**config.mk**
```make
export PLATFORM = asap7
export DESIGN_NAME = seq_ser_flat
export DESIGN_NICKNAME = d
export VERILOG_FILES = /design/src/rtl/seq_ser_if.sv /design/src/rtl/seq_ser.sv /design/src/flat_wrapper.sv
export SDC_FILE = /design/constraint.sdc
export NUM_CORES = 1
export LEC_CHECK = 0
export ABC_AREA = 1
export BUFFER_PORTS_ARGS = -buffer_cell BUFx2_ASAP7_75t_R
export CAP_MARGIN = 25
export CORE_MARGIN = 2
export CORE_UTILIZATION = 38
export CORNER = BC
export DETAILED_ROUTE_END_ITERATION = 7
export SYNTH_ARGS = -nofsm -noshare
export SYNTH_HDL_FRONTEND = slang
export SYNTH_SLANG_ARGS = --single-unit
```
**constraint.sdc**
```tcl
# times in ps, capacitances in fF
create_clock -name clk -period 144 [get_ports clk]
set_input_delay 0 -clock clk [delete_from_list [all_inputs] [get_ports clk]]
set_output_delay 0 -clock clk [all_outputs]
set_load 3 [all_outputs]
```
**src/rtl/seq_ser_if.sv**
```systemverilog
// Parallel-in / serial-out handshake bundle for seq_ser.
interface seq_ser_if #(
    parameter int unsigned DW = 8
) ();
    logic [DW-1:0] din;
    logic          din_valid;
    logic          din_ready;
    logic          seq_out;
    logic          seq_valid;
    logic          frame_done;
    logic [15:0]   frame_cnt;

    modport master (
        output din,
        output din_valid,
        input  din_ready,
        input  seq_out,
        input  seq_valid,
        input  frame_done,
        input  frame_cnt
    );

    modport slave (
        input  din,
        input  din_valid,
        output din_ready,
        output seq_out,
        output seq_valid,
        output frame_done,
        output frame_cnt
    );
endinterface

```
**src/rtl/seq_ser.sv**
```systemverilog
// MSB-first word serializer with back-to-back framing and a wrapping frame counter.
// Optional even-parity trailer bit is enabled by defining SER_PARITY_EN.
module seq_ser #(
    parameter int unsigned DW       = 8,
    parameter logic        IDLE_BIT = 1'b0
) (
    input  logic     clk,
    input  logic     rst,
    seq_ser_if.slave bus
);

    localparam int unsigned CW = (DW > 1) ? $clog2(DW) : 1;
    localparam logic [CW-1:0] CNT_LAST = CW'(DW - 1);

`ifdef SER_PARITY_EN
    typedef enum logic [1:0] {
        S_IDLE  = 2'd0,
        S_SHIFT = 2'd1,
        S_PAR   = 2'd2
    } state_t;
`else
    typedef enum logic {
        S_IDLE  = 1'b0,
        S_SHIFT = 1'b1
    } state_t;
`endif

    state_t          r_state;
    logic [DW-1:0]   r_shift;
    logic [CW-1:0]   r_bit_cnt;
    logic            r_seq_out;
    logic            r_seq_valid;
    logic            r_din_ready;
    logic            r_frame_done;
    logic [15:0]     r_frame_cnt;

    state_t          w_state_nxt;
    logic [DW-1:0]   w_shift_nxt;
    logic [CW-1:0]   w_cnt_nxt;
    logic            w_load;
    logic            w_xfer;
    logic            w_seq_out_nxt;
    logic            w_seq_valid_nxt;
    logic            w_din_ready_nxt;
    logic            w_frame_done_nxt;

`ifdef SER_PARITY_EN
    logic            r_par;
    logic            w_par_nxt;
`endif

    assign w_xfer = bus.din_valid && r_din_ready;

    // Next-state logic; registered outputs are derived from the next state
    always_comb begin
        w_state_nxt      = r_state;
        w_shift_nxt      = r_shift;
        w_cnt_nxt        = r_bit_cnt;
        w_load           = 1'b0;
        w_seq_out_nxt    = IDLE_BIT;
        w_seq_valid_nxt  = 1'b0;
        w_din_ready_nxt  = 1'b0;
        w_frame_done_nxt = 1'b0;

        case (r_state)
            S_IDLE: begin
                if (w_xfer) begin
                    w_load = 1'b1;
                end
            end
            S_SHIFT: begin
                if (r_bit_cnt != '0) begin
                    w_shift_nxt = {r_shift[DW-2:0], 1'b0};
                    w_cnt_nxt   = r_bit_cnt - CW'(1);
                end else begin
`ifdef SER_PARITY_EN
                    w_state_nxt = S_PAR;
`else
                    if (w_xfer) begin
                        w_load = 1'b1;
                    end else begin
                        w_state_nxt = S_IDLE;
                        w_shift_nxt = '0;
                    end
`endif
                end
            end
`ifdef SER_PARITY_EN
            S_PAR: begin
                if (w_xfer) begin
                    w_load = 1'b1;
                end else begin
                    w_state_nxt = S_IDLE;
                    w_shift_nxt = '0;
                end
            end
`endif
            default: begin
                w_state_nxt = S_IDLE;
                w_shift_nxt = '0;
                w_cnt_nxt   = '0;
            end
        endcase

        if (w_load) begin
            w_state_nxt = S_SHIFT;
            w_shift_nxt = bus.din;
            w_cnt_nxt   = CNT_LAST;
        end

        case (w_state_nxt)
            S_SHIFT: begin
                w_seq_out_nxt   = w_shift_nxt[DW-1];
                w_seq_valid_nxt = 1'b1;
`ifndef SER_PARITY_EN
                w_frame_done_nxt = (w_cnt_nxt == '0);
                w_din_ready_nxt  = (w_cnt_nxt == '0);
`endif
            end
`ifdef SER_PARITY_EN
            S_PAR: begin
                w_seq_out_nxt    = w_par_nxt;
                w_seq_valid_nxt  = 1'b1;
                w_frame_done_nxt = 1'b1;
                w_din_ready_nxt  = 1'b1;
            end
`endif
            default: begin
                w_din_ready_nxt = 1'b1;
            end
        endcase
    end

`ifdef SER_PARITY_EN
    // Parity is captured with the word so the trailer does not need the shifted data
    assign w_par_nxt = w_load ? (^bus.din) : r_par;

    always_ff @(posedge clk) begin
        if (rst) begin
            r_par <= 1'b0;
        end else begin
            r_par <= w_par_nxt;
        end
    end
`endif

    always_ff @(posedge clk) begin
        if (rst) begin
            r_state      <= S_IDLE;
            r_shift      <= '0;
            r_bit_cnt    <= '0;
            r_seq_out    <= IDLE_BIT;
            r_seq_valid  <= 1'b0;
            r_din_ready  <= 1'b1;
            r_frame_done <= 1'b0;
            r_frame_cnt  <= 16'h0000;
        end else begin
            r_state      <= w_state_nxt;
            r_shift      <= w_shift_nxt;
            r_bit_cnt    <= w_cnt_nxt;
            r_seq_out    <= w_seq_out_nxt;
            r_seq_valid  <= w_seq_valid_nxt;
            r_din_ready  <= w_din_ready_nxt;
            r_frame_done <= w_frame_done_nxt;
            // r_frame_done marks the last-bit cycle, so the count steps on its closing edge
            r_frame_cnt  <= r_frame_cnt + 16'(r_frame_done);
        end
    end

    assign bus.din_ready  = r_din_ready;
    assign bus.seq_out    = r_seq_out;
    assign bus.seq_valid  = r_seq_valid;
    assign bus.frame_done = r_frame_done;
    assign bus.frame_cnt  = r_frame_cnt;

endmodule

```
**src/flat_wrapper.sv**
```systemverilog
// flat-port wrapper written by rule: the top's interface ports become plain ports
module seq_ser_flat 
#(
    parameter int unsigned DW       = 8,
    parameter logic        IDLE_BIT = 1'b0
)
  (clk, rst, bus_din, bus_din_valid, bus_din_ready, bus_seq_out, bus_seq_valid, bus_frame_done, bus_frame_cnt);
  seq_ser_if #(.DW(DW)) bus_i ();
  input  logic clk;
  input  logic rst;
  input wire logic [$bits(bus_i.din)-1:0] bus_din;
  input wire logic [$bits(bus_i.din_valid)-1:0] bus_din_valid;
  output wire logic [$bits(bus_i.din_ready)-1:0] bus_din_ready;
  output wire logic [$bits(bus_i.seq_out)-1:0] bus_seq_out;
  output wire logic [$bits(bus_i.seq_valid)-1:0] bus_seq_valid;
  output wire logic [$bits(bus_i.frame_done)-1:0] bus_frame_done;
  output wire logic [$bits(bus_i.frame_cnt)-1:0] bus_frame_cnt;
  assign bus_i.din = bus_din;
  assign bus_i.din_valid = bus_din_valid;
  assign bus_din_ready = bus_i.din_ready;
  assign bus_seq_out = bus_i.seq_out;
  assign bus_seq_valid = bus_i.seq_valid;
  assign bus_frame_done = bus_i.frame_done;
  assign bus_frame_cnt = bus_i.frame_cnt;
  seq_ser #(.DW(DW), .IDLE_BIT(IDLE_BIT)) u_core (.clk(clk), .rst(rst), .bus(bus_i));
endmodule
```
==> impl_metrics.csv, run 1 <==
group,metric,value,unit
power_and_ir_drop,vdd_drop_max,6880,uV
floorplan,start_util,39.4,%
cells_and_area,fillers,343,
sta,hold_viol_final,0,
detailed_routing,avgViaCountPerCell,5.14,
sta,skew,3.20,ps
detailed_routing,drc,0,
detailed_routing,wl_m4,35,um
cells_and_area,area_growth,42.0,%
cts,clk_latency,38,ps
power_and_ir_drop,switchingPower,0.217,mW
logic_synthesis,synth_area,22.8,um2
sta,finalCriticalPeriod,142,ps
logic_synthesis,synth_seq_cells,31,
floorplan,die_height,11.7,um
sta,rsz0062_at_grt,"true",
worst_setup_path,rr_startpoint,"u_core.bus.frame_cnt[0]",
worst_setup_path,critPathRequiredTime,175,ps
global_route,grt.overflow.total,0,
worst_setup_path,start_kind,"register",
detailed_routing,dr.pass1.iters,2,
worst_setup_path,cp_max_fo,5,
worst_hold_path,min_from,"rst",
global_route,grt_pass1_wl,730,um
cts,clockBufferDepth,2,
worst_setup_path,reg2reg_slack,2,ps
sta,min_period_over_period,98.5,%
worst_hold_path,hold_path.class,"in -> reg",
logic_synthesis,synth-seq-area-share,39.6,%
worst_hold_path,holdPathStages,4,
cells_and_area,nets,286,
global_route,use_m2,7.71,%
logic_synthesis,ys.flop_type,"DFFHQNx1",
floorplan,core_area,58.0,um2
detailed_routing,ant_nets,0,
logic_synthesis,synth_area_per_cell,0.125,um2
cells_and_area,post-route-util,55.9,%
cts,cts_root_buf,"BUFx2",
floorplan,die-area,138,um2
detailed_routing,wl_per_cell,1.31,um
logic_synthesis,syn-num-nets,193,
global_route,grt.total_usage,4.15,%
power_and_ir_drop,pwr-share-comb,22.1,%
worst_setup_path,r2r_cells,5,
global_route,use_m3,8.84,%
sta,max_slew.worst_pin.slew,44.5,ps
place,gp_congestion,0.520,
global_route,grt_use_m4,2.41,%
power_and_ir_drop,seqPwrFrac,47.0,%
cells_and_area,final_cells,332,
worst_hold_path,hold_end,"u_core.r_bit_cnt[2]",
cts,cts.clk_slew.worst_paths,24,ps
global_route,grt_pass1_vias,1693,
cells_and_area,multiInputGateArea,12.2,um2
place,placed_cells,297,
floorplan,rows,28,
logic_synthesis,synth_cell_type_count,21,
sta,tns,0,ps
detailed_routing,drtIter0Drc,55,
power_and_ir_drop,p_clk_share,31.0,%
detailed_routing,num_vias,1706,
sta,finalMaxSlewViolations,0,
cells_and_area,seq_area,9.08,um2
cts,htreeDepth,2,
detailed_routing,wl_m2,167,um
logic_synthesis,netlist_top_cells_count,"31 x DFFHQNx1, 28 x INVx1, 23 x NAND2x1",
status,status,"finished, final reports clean",
power_and_ir_drop,p_sw_share,28.5,%
place,dp_hpwl,335,um
logic_synthesis,synthArstFlopShare,0,%
worst_setup_path,rr_endpoint,"u_core.bus.frame_cnt[8]",
logic_synthesis,ys_warn_count,1,
cts,cts_tree,"built",
worst_setup_path,worstSetupEndpointType,"register",
power_and_ir_drop,power_density,23500,mW/mm2
global_route,grt_max_degree,18,
logic_synthesis,synthCells,182,
detailed_routing,route.m3.wl,217,um
cells_and_area,diodes,0,
worst_setup_path,crit_type,"reg -> reg",
logic_synthesis,synth.area.top_cells,"DFFHQNx1 40%, AOI21x1 9.2%, NAND2x1 8.8%, NOR2x1 7.3%, AO21x1 5.4%",
global_route,busiest_layer,"M3",
cts,cts.sinks,31,
logic_synthesis,yosys.area.top_type,"DFFHQNx1",
cts,cts_buffers,5,
logic_synthesis,yosysMostFrequentCell,"DFFHQNx1",
cells_and_area,drive_above_1_share,47.5,%
power_and_ir_drop,internal-power,0.544,mW
power_and_ir_drop,leakage,20.9,nW
flow_run,drv_cap,0,
sta,setup_viol,0,
floorplan,dieWidth,11.7,um
detailed_routing,wirelength,436,um
logic_synthesis,yosysTopAreaCellShare,39.6,%
worst_setup_path,crit_arrival,173,ps
floorplan,num_io_pins,31,
place,port_buffers,30,
sta,fmax,7.05,GHz
sta,relSlewSlack,86.1,%
==> area by class of cell <==
class                      count  area share, %
inverter                      33           4.95
multi-input combinational    115           37.6
timing repair buffer          89           21.9
sequential                    31           28.0
clock buffer                   7           2.21
clock inverter                 1          0.225
tap                           56           5.04
==> state kept, by name (all words and copies together), names as in the netlist <==
signal                 flops
u_core.bus.din_ready       1
u_core.bus.frame_cnt      16
u_core.bus.frame_done      1
u_core.bus.seq_out         1
u_core.r_bit_cnt           3
u_core.r_shift             8
u_core.r_state             1
==> through the flow <==
stage	instance area, um2	setup slack, ps	power, mW	hold WS, ps
2_1_floorplan	23.1	-13.8	0.479	4.83
3_3_place_gp	29.6	0.693	0.523	18.0
3_5_place_dp	29.6	-1.10	0.523	18.3
4_1_cts	32.0	1.11	0.761	0.575
5_1_grt	32.4	-2.12	0.783	4.83
6_report	32.4	2.13	0.761	5.34
==> how the worst max path moves through the flow <==
stage / startpoint / endpoint / slack [ps] / depth (start not counted)
after floorplan: u_core.r_bit_cnt[0] / u_core.bus.din_ready / -14 / 6
after global placement: u_core.bus.frame_cnt[1] / u_core.bus.frame_cnt[13] / 0.7 / 6
after detailed placement: u_core.bus.frame_cnt[1] / u_core.bus.frame_cnt[13] / -1 / 6
after CTS: u_core.bus.frame_cnt[1] / u_core.bus.frame_cnt[15] / 1 / 6
after global routing: u_core.bus.frame_cnt[0] / u_core.bus.frame_cnt[15] / -2 / 6
final: u_core.bus.frame_cnt[0] / u_core.bus.frame_cnt[8] / 2 / 5
==> cells by family (layout without fill, tap and decap cells) <==
| kind of cell | Yosys count | after routing | synth area share (%) |
|---|---|---|---|
| compound gates | 45 | 45 | 21.0 |
| xor+xnor | 1 | 1 | 0.703 |
| buf+inv | 36 | 130 | 7.80 |
| flops | 31 | 31 | 39.6 |
| simple gates | 69 | 69 | 30.9 |
==> power by group through the flow <==
stage / Clock (mW) / Sequential [mW] / Combinational (mW)
final: 0.236 / 0.357 / 0.168
after global routing: 0.249 / 0.358 / 0.176
after CTS: 0.237 / 0.357 / 0.167
after detailed placement: 0 / 0.370 / 0.153
after global placement: 0 / 0.370 / 0.153
after floorplan: 0 / 0.373 / 0.105
==> routing by layer <==
layer,part of all wire [%],up-vias
M1,-,756
M2,38,883
M3,50,47
M4,8.0,20
M5,3.4,0
M6,0,0
M7,0,-
==> worst max-delay path: stages, from the launching register on <==
cell,delay (ps)
DFFHQNx1,47
NOR2x2,14
NAND2x2,19
NOR2x2,20
NAND3x1,15
AND3x1,19
==> repair_timing <==
| item | 4_1_cts | 5_1_grt |
|---|---|---|
| setup buffers | 0 | 2 |
| endpoints found under the hold margin | 16 | 3 |
| hold buffers | 23 | 2 |
| endpoints found under the setup margin | 0 | 17 |
| gates resized for setup | 0 | 2 |
==> placed cells by master, fill, tap and decap left out <==
cell and n:
AND2x2 1, AND2x4 3, AND3x1 11, AND3x2 1
AO21x1 14, AOI211x1 1, AOI21x1 18, BUFx12 1
BUFx2 60, BUFx3 32, BUFx4f 1, BUFx6f 2
DFFHQNx1 28, DFFHQNx2 3, INVx1 26, INVx2 5
INVx3 1, INVx4 2, NAND2x1 21, NAND2x2 7
NAND3x1 3, NOR2x1 18, NOR2x2 3, NOR3x2 1
OA21x2 7, OAI21x1 5, XOR2x2 1
Power figures use the tool's default switching activity.
==> run 2: changes to the inputs <==
SKIP_LAST_GASP = 1   (was not set)
clock period = 140 ps   (was 144 ps; I/O delays follow)
==> run 2 against run 1 <==
Flip-flop and latch count is the same; die area is the same; cell count is 0.30% higher; the run now ends with setup timing unresolved; maximum frequency grew 0.55%.
==> impl_metrics.csv, run 2 (synthesis gave the netlist of run 1 again) <==
group,metric,value,unit
status,status,"finished, violations left",
status,violations,"setup timing",
floorplan,num_io_pins,31,
worst_setup_path,path_cells,"NAND2x2 -> OAI21x1 -> NAND2x2 -> AND2x4 -> NAND2x2 -> OAI21x1",
cts,clockBufferDepth,2,
sta,fin_ws,-1.10,ps
place,port_buffers,30,
worst_setup_path,worstSetupEndpointType,"register",
cells_and_area,diodes,0,
sta,relSlewSlack,86.2,%
cells_and_area,final_common_cell,"BUFx2",
sta,finalCriticalPeriod,141,ps
power_and_ir_drop,p_total,0.777,mW
sta,setup_viol,7,
worst_setup_path,critPathRequiredTime,170,ps
global_route,grt.total_usage,3.97,%
global_route,grt_pass1_vias,1688,
cells_and_area,final_cell_mix,"59 x BUFx2, 36 x BUFx3, 28 x DFFHQNx1",
cts,clk_latency,38,ps
cts,htreeDepth,2,
floorplan,die-area,138,um2
worst_setup_path,max_stage_delay,48,ps
detailed_routing,drtIter0Drc,25,
worst_setup_path,crit_arrival,171,ps
detailed_routing,num_vias,1704,
place,gp_congestion,0.511,
cts,cts_buffers,5,
sta,hold_viol_final,0,
cells_and_area,area_growth,43.7,%
worst_hold_path,hold_path.class,"in -> reg",
sta,fmax,7.09,GHz
floorplan,start_util,39.4,%
detailed_routing,ant_nets,0,
sta,max_slew.worst_pin.slew,44.1,ps
cells_and_area,nets,287,
place,dp_slack,-7.57,ps
worst_setup_path,crit_type,"reg -> reg",
power_and_ir_drop,leakage,21.4,nW
worst_setup_path,slowest_stage,"DFFHQNx2",
worst_setup_path,cp_max_fo,5,
sta,rsz0062_at_grt,"true",
floorplan,rows,28,
cts,cts.clk_slew.worst_paths,22,ps
sta,min_period_over_period,101,%
worst_setup_path,start_kind,"register",
floorplan,die_height,11.7,um
floorplan,core_area,58.0,um2
worst_setup_path,crit_top_cell,"NAND2x2",
floorplan,dieWidth,11.7,um
detailed_routing,wirelength,422,um
detailed_routing,avgViaCountPerCell,5.12,
cells_and_area,drive_above_1_share,49.8,%
cells_and_area,largest_reg_flops,16,
cells_and_area,fillers,337,
detailed_routing,wl_per_cell,1.27,um
cts,cts.sinks,31,
cts,cts_root_buf,"BUFx2",
sta,finalMaxSlewViolations,0,
power_and_ir_drop,vdd_drop_max,5140,uV
power_and_ir_drop,power_density,23700,mW/mm2
flow_run,drv_cap,0,
worst_setup_path,path_delay_family,"simple AND/OR/NAND/NOR gates",
detailed_routing,drc,0,
detailed_routing,dr.pass1.iters,2,
worst_setup_path,crit_buf_inv,0,
sta,skew,4.16,ps
place,dp_hpwl,329,um
global_route,grt_pass1_wl,711,um
global_route,grt.overflow.total,0,
cts,cts_tree,"built",
global_route,grt_max_degree,18,
[run 2: cell types whose count changed in the layout (fill, tap and decap cells not counted), sizes merged]
cell	delta
BUF	+2
INV	-1
[run 2: power breakdown]
| group | switching, mW | internal, mW |
|---|---|---|
| Clock | 0.115 | 0.114 |
| Combinational | 0.0903 | 0.0894 |
| Sequential | 0.0115 | 0.356 |
| Total | 0.217 | 0.559 |
[run 2: worst paths after layout]
check                      start                   end  slack, ps  cells after the start
max          u_core.r_bit_cnt[0]  u_core.bus.din_ready         -1                      6
max reg2reg  u_core.r_bit_cnt[0]  u_core.bus.din_ready         -1                      6
min                   bus_din[7]     u_core.r_shift[7]          2                      5
min reg2reg    u_core.r_shift[3]     u_core.r_shift[3]         45                      2
[run 2: metal layers]
metal / vias up / wire [um] / GRT usage (%)
M1: 758 / - / -
M6: 0 / 0 / 0
M2: 864 / 167 / 8.18
M4: 21 / 38 / 2.32
M5: 0 / 14 / 1.25
M7: - / 0 / 0
M3: 61 / 201 / 7.66
[run 2: what timing repair did]
action / CTS / global route
hold buffers: 20 / 2
pin swaps: 8 / 14
endpoints found under the setup margin: 13 / 21
resized for setup: 0 / 7
endpoints found under the hold margin: 16 / 2
setup buffers: 3 / 2
[run 2: per-stage QoR]
step / instances / hold slack, ps / TNS [ps] / area (um2) / utilization, %
2_1_floorplan: 182 / 4.83 / -232 / 23.1 / -
3_3_place_gp: 298 / 17.8 / -70.7 / 29.7 / 51.2
3_5_place_dp: 298 / 18.3 / -90.6 / 29.7 / 51.2
4_1_cts: 329 / 0.325 / -0.237 / 32.1 / 55.5
5_1_grt: 333 / 0.926 / -68.0 / 32.8 / 56.6
6_report: 333 / 2.06 / -5.82 / 32.8 / 56.6
[run 2: layout make-up]
class	instances	area [um2]	area share [%]
clock buffers	8	0.744	2.27
inverters	33	1.63	4.98
multi-input cells	115	12.5	38.0
flip-flops and latches	31	9.08	27.7
well taps	56	1.63	4.98
repair buffers	90	7.23	22.1
[run 2: worst min-delay path: stages]
cell     delay, ps
BUFx2           10
BUFx2           12
BUFx2           14
NAND2x2          9
AOI21x1          7
